File: src/rtl/eda_pkg.sv
// Shared types and helpers for the window-compare block: FSM states,
// default geometry and a lowest-set-bit priority encoder.
package eda_pkg;

  localparam int unsigned DEF_PIXEL_WIDTH = 8;
  localparam int unsigned DEF_WIN_K       = 3;
  localparam int unsigned MAX_NEIGH       = 48;
  localparam int unsigned MAX_IDX_W       = 6;

  typedef enum logic [1:0] {
    ST_IDLE = 2'd0,
    ST_CALC = 2'd1,
    ST_PUSH = 2'd2
  } state_t;

  // Index of the lowest set bit; 0 when the mask is empty.
  function automatic logic [MAX_IDX_W-1:0] lowest_set(input logic [MAX_NEIGH-1:0] v);
    logic [MAX_IDX_W-1:0] idx;
    idx = '0;
    for (int i = int'(MAX_NEIGH) - 1; i >= 0; i--) begin
      if (v[i]) idx = MAX_IDX_W'(i);
    end
    return idx;
  endfunction

endpackage

File: src/rtl/eda_max_tree.sv
// Binary unsigned max tree over N pixels, zero-padded to a power of two.
// PIPE inserts one register stage at the middle level of the tree.
module eda_max_tree #(
  parameter int unsigned N           = 8,
  parameter int unsigned PIXEL_WIDTH = 8,
  parameter bit          PIPE        = 1'b0
) (
  input  logic                     clk,
  input  logic                     reset_n,
  input  logic [N*PIXEL_WIDTH-1:0] values,
  output logic [PIXEL_WIDTH-1:0]   max_value
);

  localparam int unsigned LEVELS = (N > 1) ? $clog2(N) : 1;
  localparam int unsigned LEAVES = 1 << LEVELS;
  localparam int unsigned MID    = LEVELS / 2;

  for (genvar l = 0; l <= LEVELS; l++) begin : g_lvl
    localparam int unsigned CNT = LEAVES >> l;
    logic [CNT*PIXEL_WIDTH-1:0] v;

    if (l == 0) begin : g_in
      assign v = (CNT*PIXEL_WIDTH)'(values);
    end else begin : g_max
      logic [CNT*PIXEL_WIDTH-1:0] m;
      for (genvar k = 0; k < CNT; k++) begin : g_k
        logic [PIXEL_WIDTH-1:0] a;
        logic [PIXEL_WIDTH-1:0] b;
        assign a = g_lvl[l-1].v[(2*k)*PIXEL_WIDTH +: PIXEL_WIDTH];
        assign b = g_lvl[l-1].v[(2*k+1)*PIXEL_WIDTH +: PIXEL_WIDTH];
        assign m[k*PIXEL_WIDTH +: PIXEL_WIDTH] = (a >= b) ? a : b;
      end
      if (PIPE && (l == MID)) begin : g_reg
        always_ff @(posedge clk or negedge reset_n) begin
          if (!reset_n) v <= '0;
          else          v <= m;
        end
      end else begin : g_comb
        assign v = m;
      end
    end
  end

  if (!PIPE) begin : g_nopipe
    logic unused_clk;
    assign unused_clk = clk ^ reset_n;
  end

  assign max_value = g_lvl[LEVELS].v;

endmodule

File: src/rtl/eda_window_compare.sv
// Regional-max window compare with a push queue for equal-valued neighbours.
// Define EDA_WINDOW_COMPARE_PIPE_EN to register the max tree mid-way (+1 cycle).
module eda_window_compare
  import eda_pkg::*;
#(
  parameter  int unsigned PIXEL_WIDTH  = DEF_PIXEL_WIDTH,
  parameter  int unsigned WIN_K        = DEF_WIN_K,
  localparam int unsigned WINDOW_WIDTH = WIN_K * WIN_K,
  localparam int unsigned NEIGH        = WINDOW_WIDTH - 1,
  localparam int unsigned CENTER       = (WINDOW_WIDTH - 1) / 2,
  localparam int unsigned IDX_W        = $clog2(NEIGH)
) (
  input  logic                                clk,
  input  logic                                reset_n,
  input  logic                                in_valid,
  output logic                                in_ready,
  input  logic [PIXEL_WIDTH*WINDOW_WIDTH-1:0] window_values,
  input  logic [NEIGH-1:0]                    neigh_addr_valid,
  input  logic [NEIGH-1:0]                    iterated_idx,
  input  logic                                flush,
  output logic                                out_valid,
  output logic                                compare_out,
  output logic [NEIGH-1:0]                    equal_positions,
  output logic                                push_valid,
  output logic [IDX_W-1:0]                    push_idx,
  input  logic                                push_ready
);

`ifdef EDA_WINDOW_COMPARE_PIPE_EN
  localparam bit PIPE_EN = 1'b1;
`else
  localparam bit PIPE_EN = 1'b0;
`endif

  state_t                              state;
  logic [PIXEL_WIDTH*WINDOW_WIDTH-1:0] win_q;
  logic [NEIGH-1:0]                    valid_q;
  logic [NEIGH-1:0]                    pending;
  logic                                calc_stage;

  logic [PIXEL_WIDTH-1:0]       centre;
  logic [PIXEL_WIDTH-1:0]       nb;
  logic [NEIGH*PIXEL_WIDTH-1:0] leaves;
  logic [NEIGH-1:0]             eq_c;
  logic [PIXEL_WIDTH-1:0]       max_c;
  logic                         cmp_c;
  logic                         calc_done;
  logic [NEIGH-1:0]             avail;
  logic [NEIGH-1:0]             fire_mask;

  // Neighbours skip the centre position; invalid ones feed 0 into the tree.
  always_comb begin
    leaves = '0;
    eq_c   = '0;
    nb     = '0;
    centre = win_q[CENTER*PIXEL_WIDTH +: PIXEL_WIDTH];
    for (int j = 0; j < int'(NEIGH); j++) begin
      if (j < int'(CENTER)) nb = win_q[j*PIXEL_WIDTH +: PIXEL_WIDTH];
      else                  nb = win_q[(j+1)*PIXEL_WIDTH +: PIXEL_WIDTH];
      if (valid_q[j]) begin
        leaves[j*PIXEL_WIDTH +: PIXEL_WIDTH] = nb;
        eq_c[j] = (nb == centre);
      end
    end
  end

  eda_max_tree #(
    .N           (NEIGH),
    .PIXEL_WIDTH (PIXEL_WIDTH),
    .PIPE        (PIPE_EN)
  ) u_max_tree (
    .clk       (clk),
    .reset_n   (reset_n),
    .values    (leaves),
    .max_value (max_c)
  );

  assign cmp_c     = (centre >= max_c);
  assign calc_done = (calc_stage == PIPE_EN);

  // Push side follows the live iterated mask so a stalled index can advance.
  assign avail      = pending & ~iterated_idx;
  assign push_valid = (state == ST_PUSH) && (|avail);
  assign push_idx   = IDX_W'(lowest_set(MAX_NEIGH'(avail)));
  assign fire_mask  = (push_valid && push_ready) ? (NEIGH'(1) << push_idx) : '0;

  always_ff @(posedge clk or negedge reset_n) begin
    if (!reset_n) begin
      state           <= ST_IDLE;
      in_ready        <= 1'b1;
      out_valid       <= 1'b0;
      compare_out     <= 1'b0;
      equal_positions <= '0;
      pending         <= '0;
      calc_stage      <= 1'b0;
      win_q           <= '0;
      valid_q         <= '0;
    end else begin
      out_valid <= 1'b0;
      if (flush) begin
        state    <= ST_IDLE;
        pending  <= '0;
        in_ready <= 1'b1;
      end else begin
        case (state)
          ST_IDLE: begin
            if (in_valid && in_ready) begin
              win_q      <= window_values;
              valid_q    <= neigh_addr_valid;
              calc_stage <= 1'b0;
              in_ready   <= 1'b0;
              state      <= ST_CALC;
            end
          end
          ST_CALC: begin
            if (calc_done) begin
              out_valid       <= 1'b1;
              compare_out     <= cmp_c;
              equal_positions <= eq_c;
              pending         <= eq_c;
              state           <= ST_PUSH;
            end else begin
              calc_stage <= 1'b1;
            end
          end
          ST_PUSH: begin
            if (pending == '0) begin
              state    <= ST_IDLE;
              in_ready <= 1'b1;
            end else begin
              pending <= pending & ~iterated_idx & ~fire_mask;
            end
          end
          default: begin
            state    <= ST_IDLE;
            in_ready <= 1'b1;
          end
        endcase
      end
    end
  end

endmodule

File: config.mk
export PLATFORM = ihp-sg13g2
export DESIGN_NAME = eda_window_compare
export DESIGN_NICKNAME = d
export VERILOG_FILES = /design/src/rtl/eda_pkg.sv /design/src/rtl/eda_max_tree.sv /design/src/rtl/eda_window_compare.sv
export SDC_FILE = /design/constraint.sdc
export NUM_CORES = 1
export LEC_CHECK = 0
export CAP_MARGIN = 20
export CORE_ASPECT_RATIO = 0.75
export CORE_UTILIZATION = 60
export CTS_CLUSTER_DIAMETER = 120
export DETAILED_ROUTE_END_ITERATION = 12
export DONT_BUFFER_PORTS = 1
export PLACE_DENSITY = 0.81
export SLEW_MARGIN = 30
export SYNTH_ARGS = -nofsm -noshare
export SYNTH_HDL_FRONTEND = slang
export SYNTH_SLANG_ARGS = --single-unit
File: constraint.sdc
create_clock -name clk -period 3.89 [get_ports clk]
set_clock_uncertainty 0.1 [all_clocks]
set_input_delay 0.5835 -clock clk [delete_from_list [all_inputs] [get_ports clk]]
set_output_delay 0.5835 -clock clk [all_outputs]
set_load 0.01 [all_outputs]
Word level (Yosys, flattened, before mapping)

Index checks and enable logic that the tools add are counted.

Register bits after elaboration: 102
Word-level logic and storage cells: 104
Output and inout port bits: 15
Input port bits: 93

Reductions and logical operators: 14
Shifts and indexed selects: 1
Order comparisons: 8
Bitwise logic cells: 6
Eq/ne operators: 16
Mux-type cells: 50

Operator list:

| kind                                                  | count |
|---|---|
| 2-to-1 mux 8 bit                                      | 19 |
| equality test 8 bit                                   | 8 |
| >= comparator 8 bit                                   | 8 |
| 2-to-1 mux 3 bit                                      | 8 |
| AND reduction 3 bit                                   | 6 |
| AND 8 bit                                             | 2 |
| inverter 8 bit                                        | 2 |
| case mux 8 bit (2 select lines)                       | 1 |
| 2-to-1 mux 1 bit                                      | 15 |
| inequality test 3 bit, second input constant          | 3 |
| zero test 8 bit                                       | 1 |
| 2-to-1 mux 2 bit                                      | 4 |
| OR reduction 8 bit                                    | 1 |
| << shifter 1 x 3 -> 8 bit, first input constant       | 1 |
| case mux 2 bit (3 select lines)                       | 1 |
| inequality test 2 bit, second input constant          | 2 |
| logical AND 1 bit                                     | 3 |
| inequality test 3 x 2 -> 1 bit, second input constant | 1 |
| case mux 1 bit (3 select lines)                       | 1 |
| nonzero test 3 bit                                    | 1 |
| equality test 2 x 1 -> 1 bit, second input constant   | 1 |
| equality test 2 bit, second input constant            | 1 |
| zero test 2 bit                                       | 1 |
| inverter 1 bit                                        | 2 |
| 2 further kinds                                       | 2 |

Depth between registers and ports, before layout

Gate-level depths: netlist (run 1).

Depth after elaboration: 17
Mapped depth: 28
Gate-level depth less buffers: 21

Cells and area by module

From an unflattened synthesis (run 1), not the netlist that was laid out.

Cells, all modules: 895
Area, all modules: 13879.9 sq um

Modules (own cells, without submodules):

| module             | instances | cells an instance | sequential area each (sq um) | area an instance (sq um) |
|---|---|---|---|---|
| eda_window_compare | 1         | 487               | 4947.9                       | 9685.2 |
| eda_max_tree       | 1         | 408               | 0.0                          | 4194.7 |

Least setup slack after synthesis (run 1)

Ideal clock, no wire load.

Path type: register to register
Start point: reg win_q[5]
End point: reg compare_out
Cell stages (with the launch flop): 28
Path buffers: 6
Data arrival time: 3.154 ns
Setup time: 0.120 ns
Required time: 3.670 ns
Period minus slack after synthesis: 3.374 ns
Setup slack: 0.516 ns
Cells stage by stage: dfrbpq_1 buf_8 or2_1 a221oi_1 nand3_1 a21o_1 buf_4 and2_1 a221oi_1 buf_2 a221oi_1 nor4_2 buf_8 o21ai_1 buf_2 mux2_1 a21o_1 a22oi_1 a21o_1 a221oi_1 or2_1 buf_8 nand3b_1 a22oi_1 nor4_2 a221oi_1 nand4_1 nand3_1

Word-level cells in the longest chain between the ends: 8

Ends and longest elaborated chain:

| item                   | RTL line                  | source |
|---|---|---|
| from (decl)            | eda_window_compare.sv:36  | `logic [PIXEL_WIDTH*WINDOW_WIDTH-1:0] win_q;` |
| from (signal assigned) | eda_window_compare.sv:108 | `win_q <= window_values;` |
| 2-to-1 mux 8 bit *     | eda_window_compare.sv:60  | `if (valid_q[j]) begin` |
| >= comparator 8 bit    | eda_max_tree.sv:31        | `assign m[k*PIXEL_WIDTH +: PIXEL_WIDTH] = (a >= b) ? a : b;` |
| 2-to-1 mux 8 bit *     | eda_max_tree.sv:31        |  |
| >= comparator 8 bit    | eda_max_tree.sv:31        |  |
| 2-to-1 mux 8 bit *     | eda_max_tree.sv:31        |  |
| >= comparator 8 bit    | eda_max_tree.sv:31        |  |
| 2-to-1 mux 8 bit *     | eda_max_tree.sv:31        |  |
| >= comparator 8 bit *  | eda_window_compare.sv:78  | `assign cmp_c = (centre >= max_c);` |
| to (signal assigned)   | eda_window_compare.sv:118 | `compare_out <= cmp_c;` |
| to (decl)              | eda_window_compare.sv:22  | `output logic compare_out,` |

Every way passes the cells marked *; elsewhere a longest branch is shown, timed or not.
A chain may end at the register's enable or synchronous reset.

Worst setup path in the final report (run 1)

Start point: reg win_q[4]
End point: reg compare_out

Same word-level chain as after synthesis.

==> results_dict.tcl, run 1 <==
set metrics [dict create \
    status "finished with violations" \
    failed_checks "max-fanout violations" \
    critical_path.endpoint_type "flip-flop" \
    syn_area_um2 14500 \
    synth_common_cells "116 x nand2_1, 101 x dfrbpq_1, 87 x o21ai_1, 70 x mux2_1, 56 x a21oi_1" \
    track_usage 0.1200 \
    dieArea_um2 36380 \
    p_int_mw 3.860 \
    metal3_length_um 16500 \
    path_class "reg2reg" \
    drive_gt1_frac 0.05871 \
    fin_tns_setup_ps 0 \
    syn_avg_cell_area_um2 14.19 \
    dp_hpwl_um 25100 \
    p_leak_nw 618.4 \
    cts_buffer_depth 2 \
    clock_latency_ps 300 \
    wl_metal2_um 14670 \
    core_area_um2 23690 \
    grt_pass1_wl_um 50220 \
    hold_violations 0 \
    rr_startpoint "win_q[4]" \
    grt_max_degree 102 \
    cts.htree.levels 4 \
    ys_seq_area_frac 0.3413 \
    p_switching_mw 2.409 \
    rrSetupSlack_ps 160 \
    antenna_found_initial 0 \
    slew_headroom 0.7953 \
    ant_nets 0 \
    nWellTaps 0 \
    power.density_nw_per_um2 412.4 \
    synth_top_cell_area_share 0.3413 \
    wl_metal4_um 1605 \
    worstMarginPinSlew_ps 513.4 \
    n_antenna_cell 0 \
    pin_count 108 \
    gp_congestion 0.5389 \
    synth_top_flop_cell "dfrbpq_1" \
    initial_utilization 0.6121 \
    crit_fanout 7 \
    max_freq_mhz 268.2 \
    num_rows 35 \
    die_h_um 169.6 \
    post-synth-top-area-cell "dfrbpq_1" \
    maxCapViolations 0 \
    postCtsHoldBufs 0 \
    hp-class "reg2reg" \
    ys_top_cells_by_area "dfrbpq_1 34%, mux2_1 8.8%, nand2_1 5.8%" \
    drt-pass1-iter-count 7 \
    cts_buffers 17 \
    grt_pass1_vias 7391 \
    swShare 0.3842 \
    final_core_util 0.6418 \
    final-seq-area_um2 4964 \
    cts.sinks 101 \
    whs_path_depth 2 \
    clk_pin_slew_worst_paths_ps 40 \
    synth_cell_types 34 \
    dr_total_vias 7603 \
    areaGrowthSynthToFinish_pct 4.856 \
    cts_tree "built" \
    post-route-period-util 0.9585 \
    min-delay-start "pending[5]" \
    period_minus_slack_ps 3729 \
    finish.net_count 1140 \
    multi_input_area_um2 8433 \
    ys_ff_latch 101 \
    reg2regPathDepth 26 \
    peakVddDrop_mv 35.82 \
    vias_per_cell 7.200 \
    critical_path_arrival_ps 3810 \
    die_w_um 214.5 \
    r2r-end "compare_out" \
    drt-initial-drc-count 518 \
    remaining_drc_errors 0 \
    critPathLaunchType "flip-flop" \
    total_power_mw 6.269 \
    drv_fanout 1 \
    setup_viol 0 \
    power_frac_clock 0.154 \
    syn_nets 1115 \
    power.sequential.fraction 0.326 \
    num-fill-cells 1205 \
    comb_power_share 0.520 \
    root_buffer "buf_8" \
    routedWlPerCell_um 31.32 \
    grt_overflow 0 \
    top_layer "Metal5" \
    wl_um 33070 \
    worst_hold_path.endpoint "pending[5]" \
    synth_most_common_cell "nand2_1" \
    yosys_warnings 1 \
    netlist_instances 1022 \
    slew_violations 0 \
    hold_ws_ps 211.3 \
    critPathRequiredTime_ps 3970 \
    numPortBuffers 0 \
]
[metal layers]
| layer | GRT usage | up-vias |
|---|---|---|
| Metal5 | 0.002723 | - |
| Metal4 | 0.001095 | 28 |
| Metal3 | 0.2164 | 346 |
| Metal2 | 0.2627 | 3541 |
| Metal1 | - | 3688 |
[flip-flops by register name (all words and copies together), names as in the netlist]
signal           cells
state                2
in_ready             1
equal_positions      8
win_q               72
compare_out          1
valid_q              8
pending              8
out_valid            1
[worst max-delay path, stage by stage, from the launching register on]
cell and delay [ps]:
dfrbpq_2 220, or2_1 110, a221oi_1 200, nand3_1 170, a21o_2 180, buf_2 100
a221oi_1 130, buf_2 140, or3_1 90, a221oi_1 90, nor4_2 220, o21ai_1 130
buf_2 120, buf_1 80, a221oi_1 80, or3_1 130, a22oi_1 80, a21o_1 140
a221oi_1 190, buf_1 130, nor2_1 60, nor2_2 80, mux2_2 200, o21ai_1 140
a221oi_1 130, nand3_1 60, nand3_1 70
[through the flow]
step / setup WS, ps / std cells / instance area, um2
after floorplan: 516.2 / 1022 / 14500
after global placement: 221.8 / 990 / 14040
after detailed placement: 104.3 / 990 / 14040
after CTS: 43.33 / 1018 / 14850
after global routing: -49.19 / 1056 / 15200
final: 161.5 / 1056 / 15200
[cells in the final DEF (no fill, tap or decap), types with 3 or more instances in the layout]
master,count
nand2_1,114
dfrbpq_1,92
o21ai_1,87
buf_1,80
mux2_1,70
a21oi_1,54
inv_1,53
nor2_1,43
and2_1,41
xnor2_1,38
nand2b_1,35
a22oi_1,35
a21o_1,33
nand3_1,31
a221oi_1,29
nor2b_1,26
xor2_1,26
or2_1,21
nor3_1,21
nand4_1,20
buf_2,19
buf_16,16
nor4_1,14
nand3b_1,12
and3_1,9
dfrbpq_2,9
or4_1,5
or3_1,4
nor4_2,3
[cells by family after synthesis]
logic type      Yosys count  synth area share
simple gates            407            0.2509
compound gates          242            0.1754
buf+inv                 137           0.07935
flops                   101            0.3413
mux                      71           0.08898
xor+xnor                 64           0.06408
[power groups by stage]
stage / logic, mW / clock network [mW] / registers [mW]
5_1_grt: 3.53 / 1.02 / 2.08
3_3_place_gp: 2.86 / 0 / 2.03
3_5_place_dp: 2.92 / 0 / 2.04
4_1_cts: 2.94 / 0.980 / 2.03
6_report: 3.26 / 0.967 / 2.04
2_1_floorplan: 2.70 / 0 / 1.86
[worst max path at each step]
| stage | from | endpoint | slack, ps | cells after the start |
|---|---|---|---|---|
| floorplan | win_q[5] | compare_out | 520 | 27 |
| global placement | win_q[42] | compare_out | 220 | 23 |
| detailed placement | win_q[4] | compare_out | 100 | 22 |
| CTS | valid_q[2] | compare_out | 40 | 24 |
| global route | win_q[4] | compare_out | -50 | 26 |
| finish | win_q[4] | compare_out | 160 | 26 |
[area by class of cell]
cell class,instances,area share
clock buffers,17,0.04929
clock inverters,11,0.003938
inverters,44,0.01599
multi-input cells,784,0.5547
flip-flops and latches,101,0.3265
repair buffers,99,0.04953
[what timing repair did]
action,CTS,global route
setup buffers,0,38
endpoints found under the setup margin,0,1
gates resized for setup,0,27
Note: power is estimated with default switching activity, not from simulation.
==> run 2, diff against run 1 <==
==> constraint.sdc (replaced) <==
create_clock -name clk -period 3.89 [get_ports clk]
set_clock_uncertainty 0.1 [all_clocks]
set_input_delay 0.5835 -clock clk [delete_from_list [all_inputs] [get_ports clk]]
set_output_delay 0.5835 -clock clk [all_outputs]
set_load 0.1 [all_outputs]
==> run 2 against run 1 <==
The flow still finishes with violations (max-fanout violations). Sequential power barely moved. Register-to-register slack got worse by 50 ps. Setup slack got worse by 50 ps. Fmax fell by 1.3%. Critical path depth did not move. Global-route usage barely moved. First-iteration DRC count rose by 4.1%. Worst hold slack improved by 7.0 ps. Flip-flop and latch count did not move. Count of clock-buffer cells in the layout did not move. Cell count rose by 2.2%. Via count rose by 1.3%.
==> results_dict.tcl, run 2 (synthesis gave the netlist of run 1 again) <==
set metrics [dict create \
    cts_tree "built" \
    clk_pin_slew_worst_paths_ps 30 \
    cts.sinks 101 \
    track_usage 0.1196 \
    root_buffer "buf_8" \
    failed_checks "max-fanout violations" \
    max_freq_mhz 264.7 \
    core_area_um2 23690 \
    dp.cells 993 \
    dieArea_um2 36380 \
    worstMarginPinSlew_ps 943.7 \
    dr_total_vias 7705 \
    num_rows 35 \
    ant_nets 0 \
    dp_slack_ps -42.96 \
    critPathRequiredTime_ps 3970 \
    numPortBuffers 0 \
    hold_violations 0 \
    cts_buffers 17 \
    n_antenna_cell 0 \
    antenna_found_initial 0 \
    cts.htree.levels 4 \
    finish.net_count 1163 \
    p_leak_nw 610.9 \
    slew_headroom 0.6236 \
    drt-pass1-iter-count 5 \
    maxCapViolations 0 \
    drive_gt1_frac 0.06766 \
    placedInstanceArea_um2 14060 \
    period_minus_slack_ps 3779 \
    grt_use_metal4 0.002313 \
    regMostFlops "win_q" \
    use_metal2 0.2600 \
    initial_utilization 0.6121 \
    design_area_um2 15440 \
    largest_register_ffs 72 \
    areaGrowthSynthToFinish_pct 6.495 \
    final_common_cell "nand2_1" \
    whs_path_depth 2 \
    peakVddDrop_mv 16.14 \
    cts_buffer_depth 2 \
    fin_tns_setup_ps 0 \
    grt_max_degree 102 \
    gp_congestion 0.5554 \
    remaining_drc_errors 0 \
    die_w_um 214.5 \
    instances_no_fill 1079 \
    path_class "reg2reg" \
    slew_violations 0 \
    crit_fanout 7 \
    grt_pass1_vias 7415 \
    grt_use_metal3 0.2161 \
    grt_pass1_wl_um 50350 \
    grt-busiest-layer "Metal2" \
    pin_count 108 \
    drt-initial-drc-count 539 \
    status "finished with violations" \
    power.density_nw_per_um2 412.9 \
    nWellTaps 0 \
    routedWlPerCell_um 31.17 \
    final_cell_mix "110 x nand2_1, 103 x buf_1, 89 x dfrbpq_1" \
    total_power_mw 6.376 \
    dp_hpwl_um 25230 \
    critical_path.endpoint_type "flip-flop" \
    timing.final.ws_setup_ps 111.4 \
    critical_path_arrival_ps 3860 \
    grt_overflow 0 \
    drv_fanout 1 \
    die_h_um 169.6 \
    critPathLaunchType "flip-flop" \
    wl_um 33630 \
    post-route-period-util 0.9714 \
    vias_per_cell 7.141 \
    hp-class "reg2reg" \
    setup_viol 0 \
    clock_latency_ps 300 \
    reg2regPathDepth 26 \
]
## run 2: cell types whose count changed in the layout (fill, tap and decap cells not counted), moves of 2 or more
cell,previous run,this run
and2_1,41,39
and2_2,1,3
buf_1,80,103
buf_2,19,15
buf_4,0,2
buf_8,1,3
dfrbpq_1,92,89
dfrbpq_2,9,12
nand2_1,114,110
nand2_2,2,6
## run 2: final timing paths
path	slack, ps	from	to
hold reg to reg	220	pending[5]	pending[5]
setup reg to reg	110	win_q[5]	compare_out
max in group asynchronous	3320	reset_n	win_q[46]
setup / recovery	110	win_q[5]	compare_out
hold / removal	220	pending[5]	pending[5]
min in group asynchronous	290	reset_n	win_q[7]
## run 2: area by class of cell
| type | instances | area, um2 |
|---|---|---|
| Sequential cell | 101 | 4970 |
| Clock buffer | 17 | 749.3 |
| Fill cell | 1177 | 8246 |
| Multi-Input combinational cell | 784 | 8453 |
| Inverter | 44 | 248.6 |
| Clock inverter | 11 | 59.88 |
| Timing Repair Buffer | 122 | 959.8 |
## run 2: per-stage QoR
stage | util | hold WS, ps
floorplan | - | 177.3
global placement | 0.5934 | 197.8
detailed placement | 0.5934 | 205.0
CTS | 0.6297 | 213.7
global route | 0.6519 | 231.3
finish | 0.6519 | 218.2
## run 2: worst max-delay path, stage by stage, from the launching register on
cell      delay [ps]
dfrbpq_2         200
or2_1            110
a221oi_1         220
nand3_1          180
a21o_2           210
a221oi_1         160
buf_4            140
or3_1             90
a221oi_1         100
buf_1            110
nor4_2           210
buf_2            160
buf_1             80
nor3_1            40
or4_1            250
or2_1            140
o21ai_1           80
and2_1           130
nand2b_1         110
or2_1            130
buf_1             90
a21o_1           120
a21oi_1           80
nor4_2           170
a221oi_1         120
nand3_1           60
nand3_1           70
## run 2: metal layers
layer   part of all wire  vias up  wire length (um)
Metal1                 -     3731                 -
Metal2              0.43     3515             14380
Metal3              0.49      435             16560
Metal4             0.069       24              2308
Metal5             0.012        -               388
## run 2: what timing repair did
item,CTS,global route
setup endpoints to repair,1,1
setup buffers,7,51
pin swaps,7,40
resized for setup,0,49
hold buffers,0,0
cloned,0,0
## run 2: power breakdown
part           total (mW)  internal [mW]  switching (mW)
Sequential           2.06           1.76           0.292
Combinational        3.36           1.52            1.84
Clock               0.958          0.625           0.333
==> run 3, diff against run 2 <==
--- a/config.mk
+++ b/config.mk
@@ -7,11 +7,11 @@
 export LEC_CHECK = 0
 export CAP_MARGIN = 20
 export CORE_ASPECT_RATIO = 0.75
-export CORE_UTILIZATION = 60
+export CORE_UTILIZATION = 59
 export CTS_CLUSTER_DIAMETER = 120
 export DETAILED_ROUTE_END_ITERATION = 12
 export DONT_BUFFER_PORTS = 1
-export PLACE_DENSITY = 0.81
+export PLACE_DENSITY = 0.83
 export SLEW_MARGIN = 30
 export SYNTH_ARGS = -nofsm -noshare
 export SYNTH_HDL_FRONTEND = slang
==> constraint.sdc (replaced) <==
create_clock -name clk -period 3.1 [get_ports clk]
set_clock_uncertainty 0.1 [all_clocks]
set_input_delay 0.465 -clock clk [delete_from_list [all_inputs] [get_ports clk]]
set_output_delay 0.465 -clock clk [all_outputs]
set_load 0.1 [all_outputs]
==> run 3 against run 2 <==
The flow finishes with violations (max-fanout violations, negative setup slack). Global-route usage is 1.5 points higher. Total power grew 40%. Sequential power up 20%. Routed wire length grew 12%. Non-clock buffer count is 306 higher. Register-to-register slack got worse by 840 ps. Fmax fell by 1.3%. Critical path depth unchanged. Largest power group unchanged. Highest routed layer unchanged.
==> results_dict.tcl, run 3 (synthesis gave the netlist of run 1 again) <==
set metrics [dict create \
    status "finished with violations" \
    failed_checks "max-fanout violations, negative setup slack" \
    swShare 0.3878 \
    vias_per_cell 6.403 \
    clk_pin_slew_worst_paths_ps 30 \
    gp_congestion 0.5509 \
    root_buffer "buf_8" \
    rsz0062_at_grt "true" \
    initial_utilization 0.6072 \
    multi_input_area_um2 8433 \
    p_leak_nw 505.1 \
    numPortBuffers 0 \
    antenna_found_initial 0 \
    crit_family "compound AO/OA/AOI/OAI gates" \
    p_int_mw 5.473 \
    cts.htree.levels 4 \
    dp_slack_ps -622.1 \
    timing.critical_path.mode_cell "a221oi_1" \
    critical_path_arrival_ps 3910 \
    drt-initial-drc-count 731 \
    grt_pass1_vias 8541 \
    cts.sinks 101 \
    postCtsHoldBufs 0 \
    dp.cells 1290 \
    comb_power_share 0.588 \
    cpMaxStageDelayCell "nor4_2" \
    slew_violations 0 \
    track_usage 0.1347 \
    hp-class "in2reg" \
    drv_fanout 1 \
    drive_gt1_frac 0.05560 \
    core_area_um2 23880 \
    grt_overflow 0 \
    drt-pass1-iter-count 6 \
    cts_buffer_depth 2 \
    peakVddDrop_mv 20.30 \
    power.density_nw_per_um2 504.5 \
    critPathLaunchType "flip-flop" \
    critPathRequiredTime_ps 3180 \
    worstMarginPinSlew_ps 493.6 \
    path_class "reg2reg" \
    final_core_util 0.7422 \
    power.sequential.fraction 0.277 \
    maxCapViolations 0 \
    n_antenna_cell 0 \
    dr_total_vias 8868 \
    routedWlPerCell_um 27.13 \
    post-route-period-util 1.235 \
    remaining_drc_errors 0 \
    dieArea_um2 36890 \
    critical_path.endpoint_type "flip-flop" \
    cts_buffers 17 \
    grt_pass1_wl_um 57660 \
    fin_tns_setup_ps -730.0 \
    final_common_cell "buf_1" \
    timing.final.ws_setup_ps -730.0 \
    ant_nets 0 \
    regMostFlops "win_q" \
    p_switching_mw 3.468 \
    crit_fanout 5 \
    die_h_um 170.8 \
    final_cell_mix "390 x buf_1, 113 x nand2_1, 95 x dfrbpq_1" \
    power_frac_clock 0.135 \
    num_rows 35 \
    period_minus_slack_ps 3830 \
    wl_um 37570 \
    crit_buf_inv 5 \
    grt_max_degree 102 \
    max_stage_delay_ps 250 \
    nWellTaps 0 \
    slew_headroom 0.8032 \
    finish.net_count 1469 \
    die_w_um 216.0 \
    setup_viol 1 \
    instances_no_fill 1385 \
    clock_latency_ps 300 \
    dp_hpwl_um 27990 \
    hold_violations 0 \
    pin_count 108 \
    final-seq-area_um2 4959 \
    max_freq_mhz 261.1 \
    areaGrowthSynthToFinish_pct 22.24 \
    largest_register_ffs 72 \
    cts_tree "built" \
    num-fill-cells 1075 \
]
## run 3: cell count changes in the layout (fill, tap and decap cells not counted), sizes merged
cell / previous run / this run
buf: 139 / 445
## run 3: layout make-up
class	instances	area share
clock inverters	11	0.003378
inverters	44	0.01372
clock buffers	17	0.04228
multi-input cells	784	0.4758
flip-flops and latches	101	0.2798
repair buffers	428	0.1850
## run 3: what timing repair did
| item | CTS | global route |
|---|---|---|
| resized for setup | 15 | 10 |
| hold endpoints to repair | 0 | 0 |
| setup endpoints to repair | 1 | 1 |
| setup buffers | 50 | 17 |
| pin swaps | 35 | 25 |
## run 3: worst reg2reg max path, stage by stage, from the launching register on
cell      delay, ps
dfrbpq_2        210
buf_8            90
and2_1           80
a22oi_1         140
and4_1          200
nor4_2           50
buf_2            90
o21ai_1         190
a221oi_1        160
or2_1           180
nor4_2          250
buf_1           130
o21ai_1          70
buf_2           110
a221oi_1        180
or3_1           160
a22oi_1         100
a21o_1          150
a221oi_1        200
buf_2           130
nor2_1           50
mux2_1          130
and2_1          100
o21ai_1          90
a221oi_1        190
nand4_1         120
nand3_1          50
## run 3: path summary, 6_finish.rpt
kind                                      from     endpoint  slack (ps)  depth (start not counted)
max                                 valid_q[1]  compare_out        -730                         26
min                        neigh_addr_valid[7]   valid_q[7]         160                          2
max reg2reg                         valid_q[1]  compare_out        -730                         26
min reg2reg                           in_ready     in_ready         210                          2
max in group asynchronous              reset_n   valid_q[4]        2620                          0
min in group asynchronous              reset_n     win_q[6]         170                          0
## run 3: power by group through the flow
stage | clock, mW | combinational, mW | sequential (mW)
after floorplan | 0 | 3.41 | 2.36
after global placement | 0 | 4.47 | 2.47
after detailed placement | 0 | 4.65 | 2.47
after CTS | 1.22 | 4.90 | 2.47
after global routing | 1.27 | 5.66 | 2.51
final | 1.21 | 5.26 | 2.48
## run 3: layer usage
layer,part of all wire,wire (um),up-vias,GRT usage
Metal1,-,-,4348,-
Metal2,0.46,17180,3998,0.3228
Metal3,0.47,17560,512,0.2229
Metal4,0.073,2754,10,0.006158
Metal5,0.0019,72,-,0
## run 3: stage by stage
step	area (um2)	hold slack, ps	total power [mW]
detailed placement	16320	204.2	7.125
global route	17720	130.9	9.437
floorplan	14500	177.3	5.770
finish	17720	155.1	8.942
global placement	16320	199.0	6.942
CTS	17550	132.8	8.583
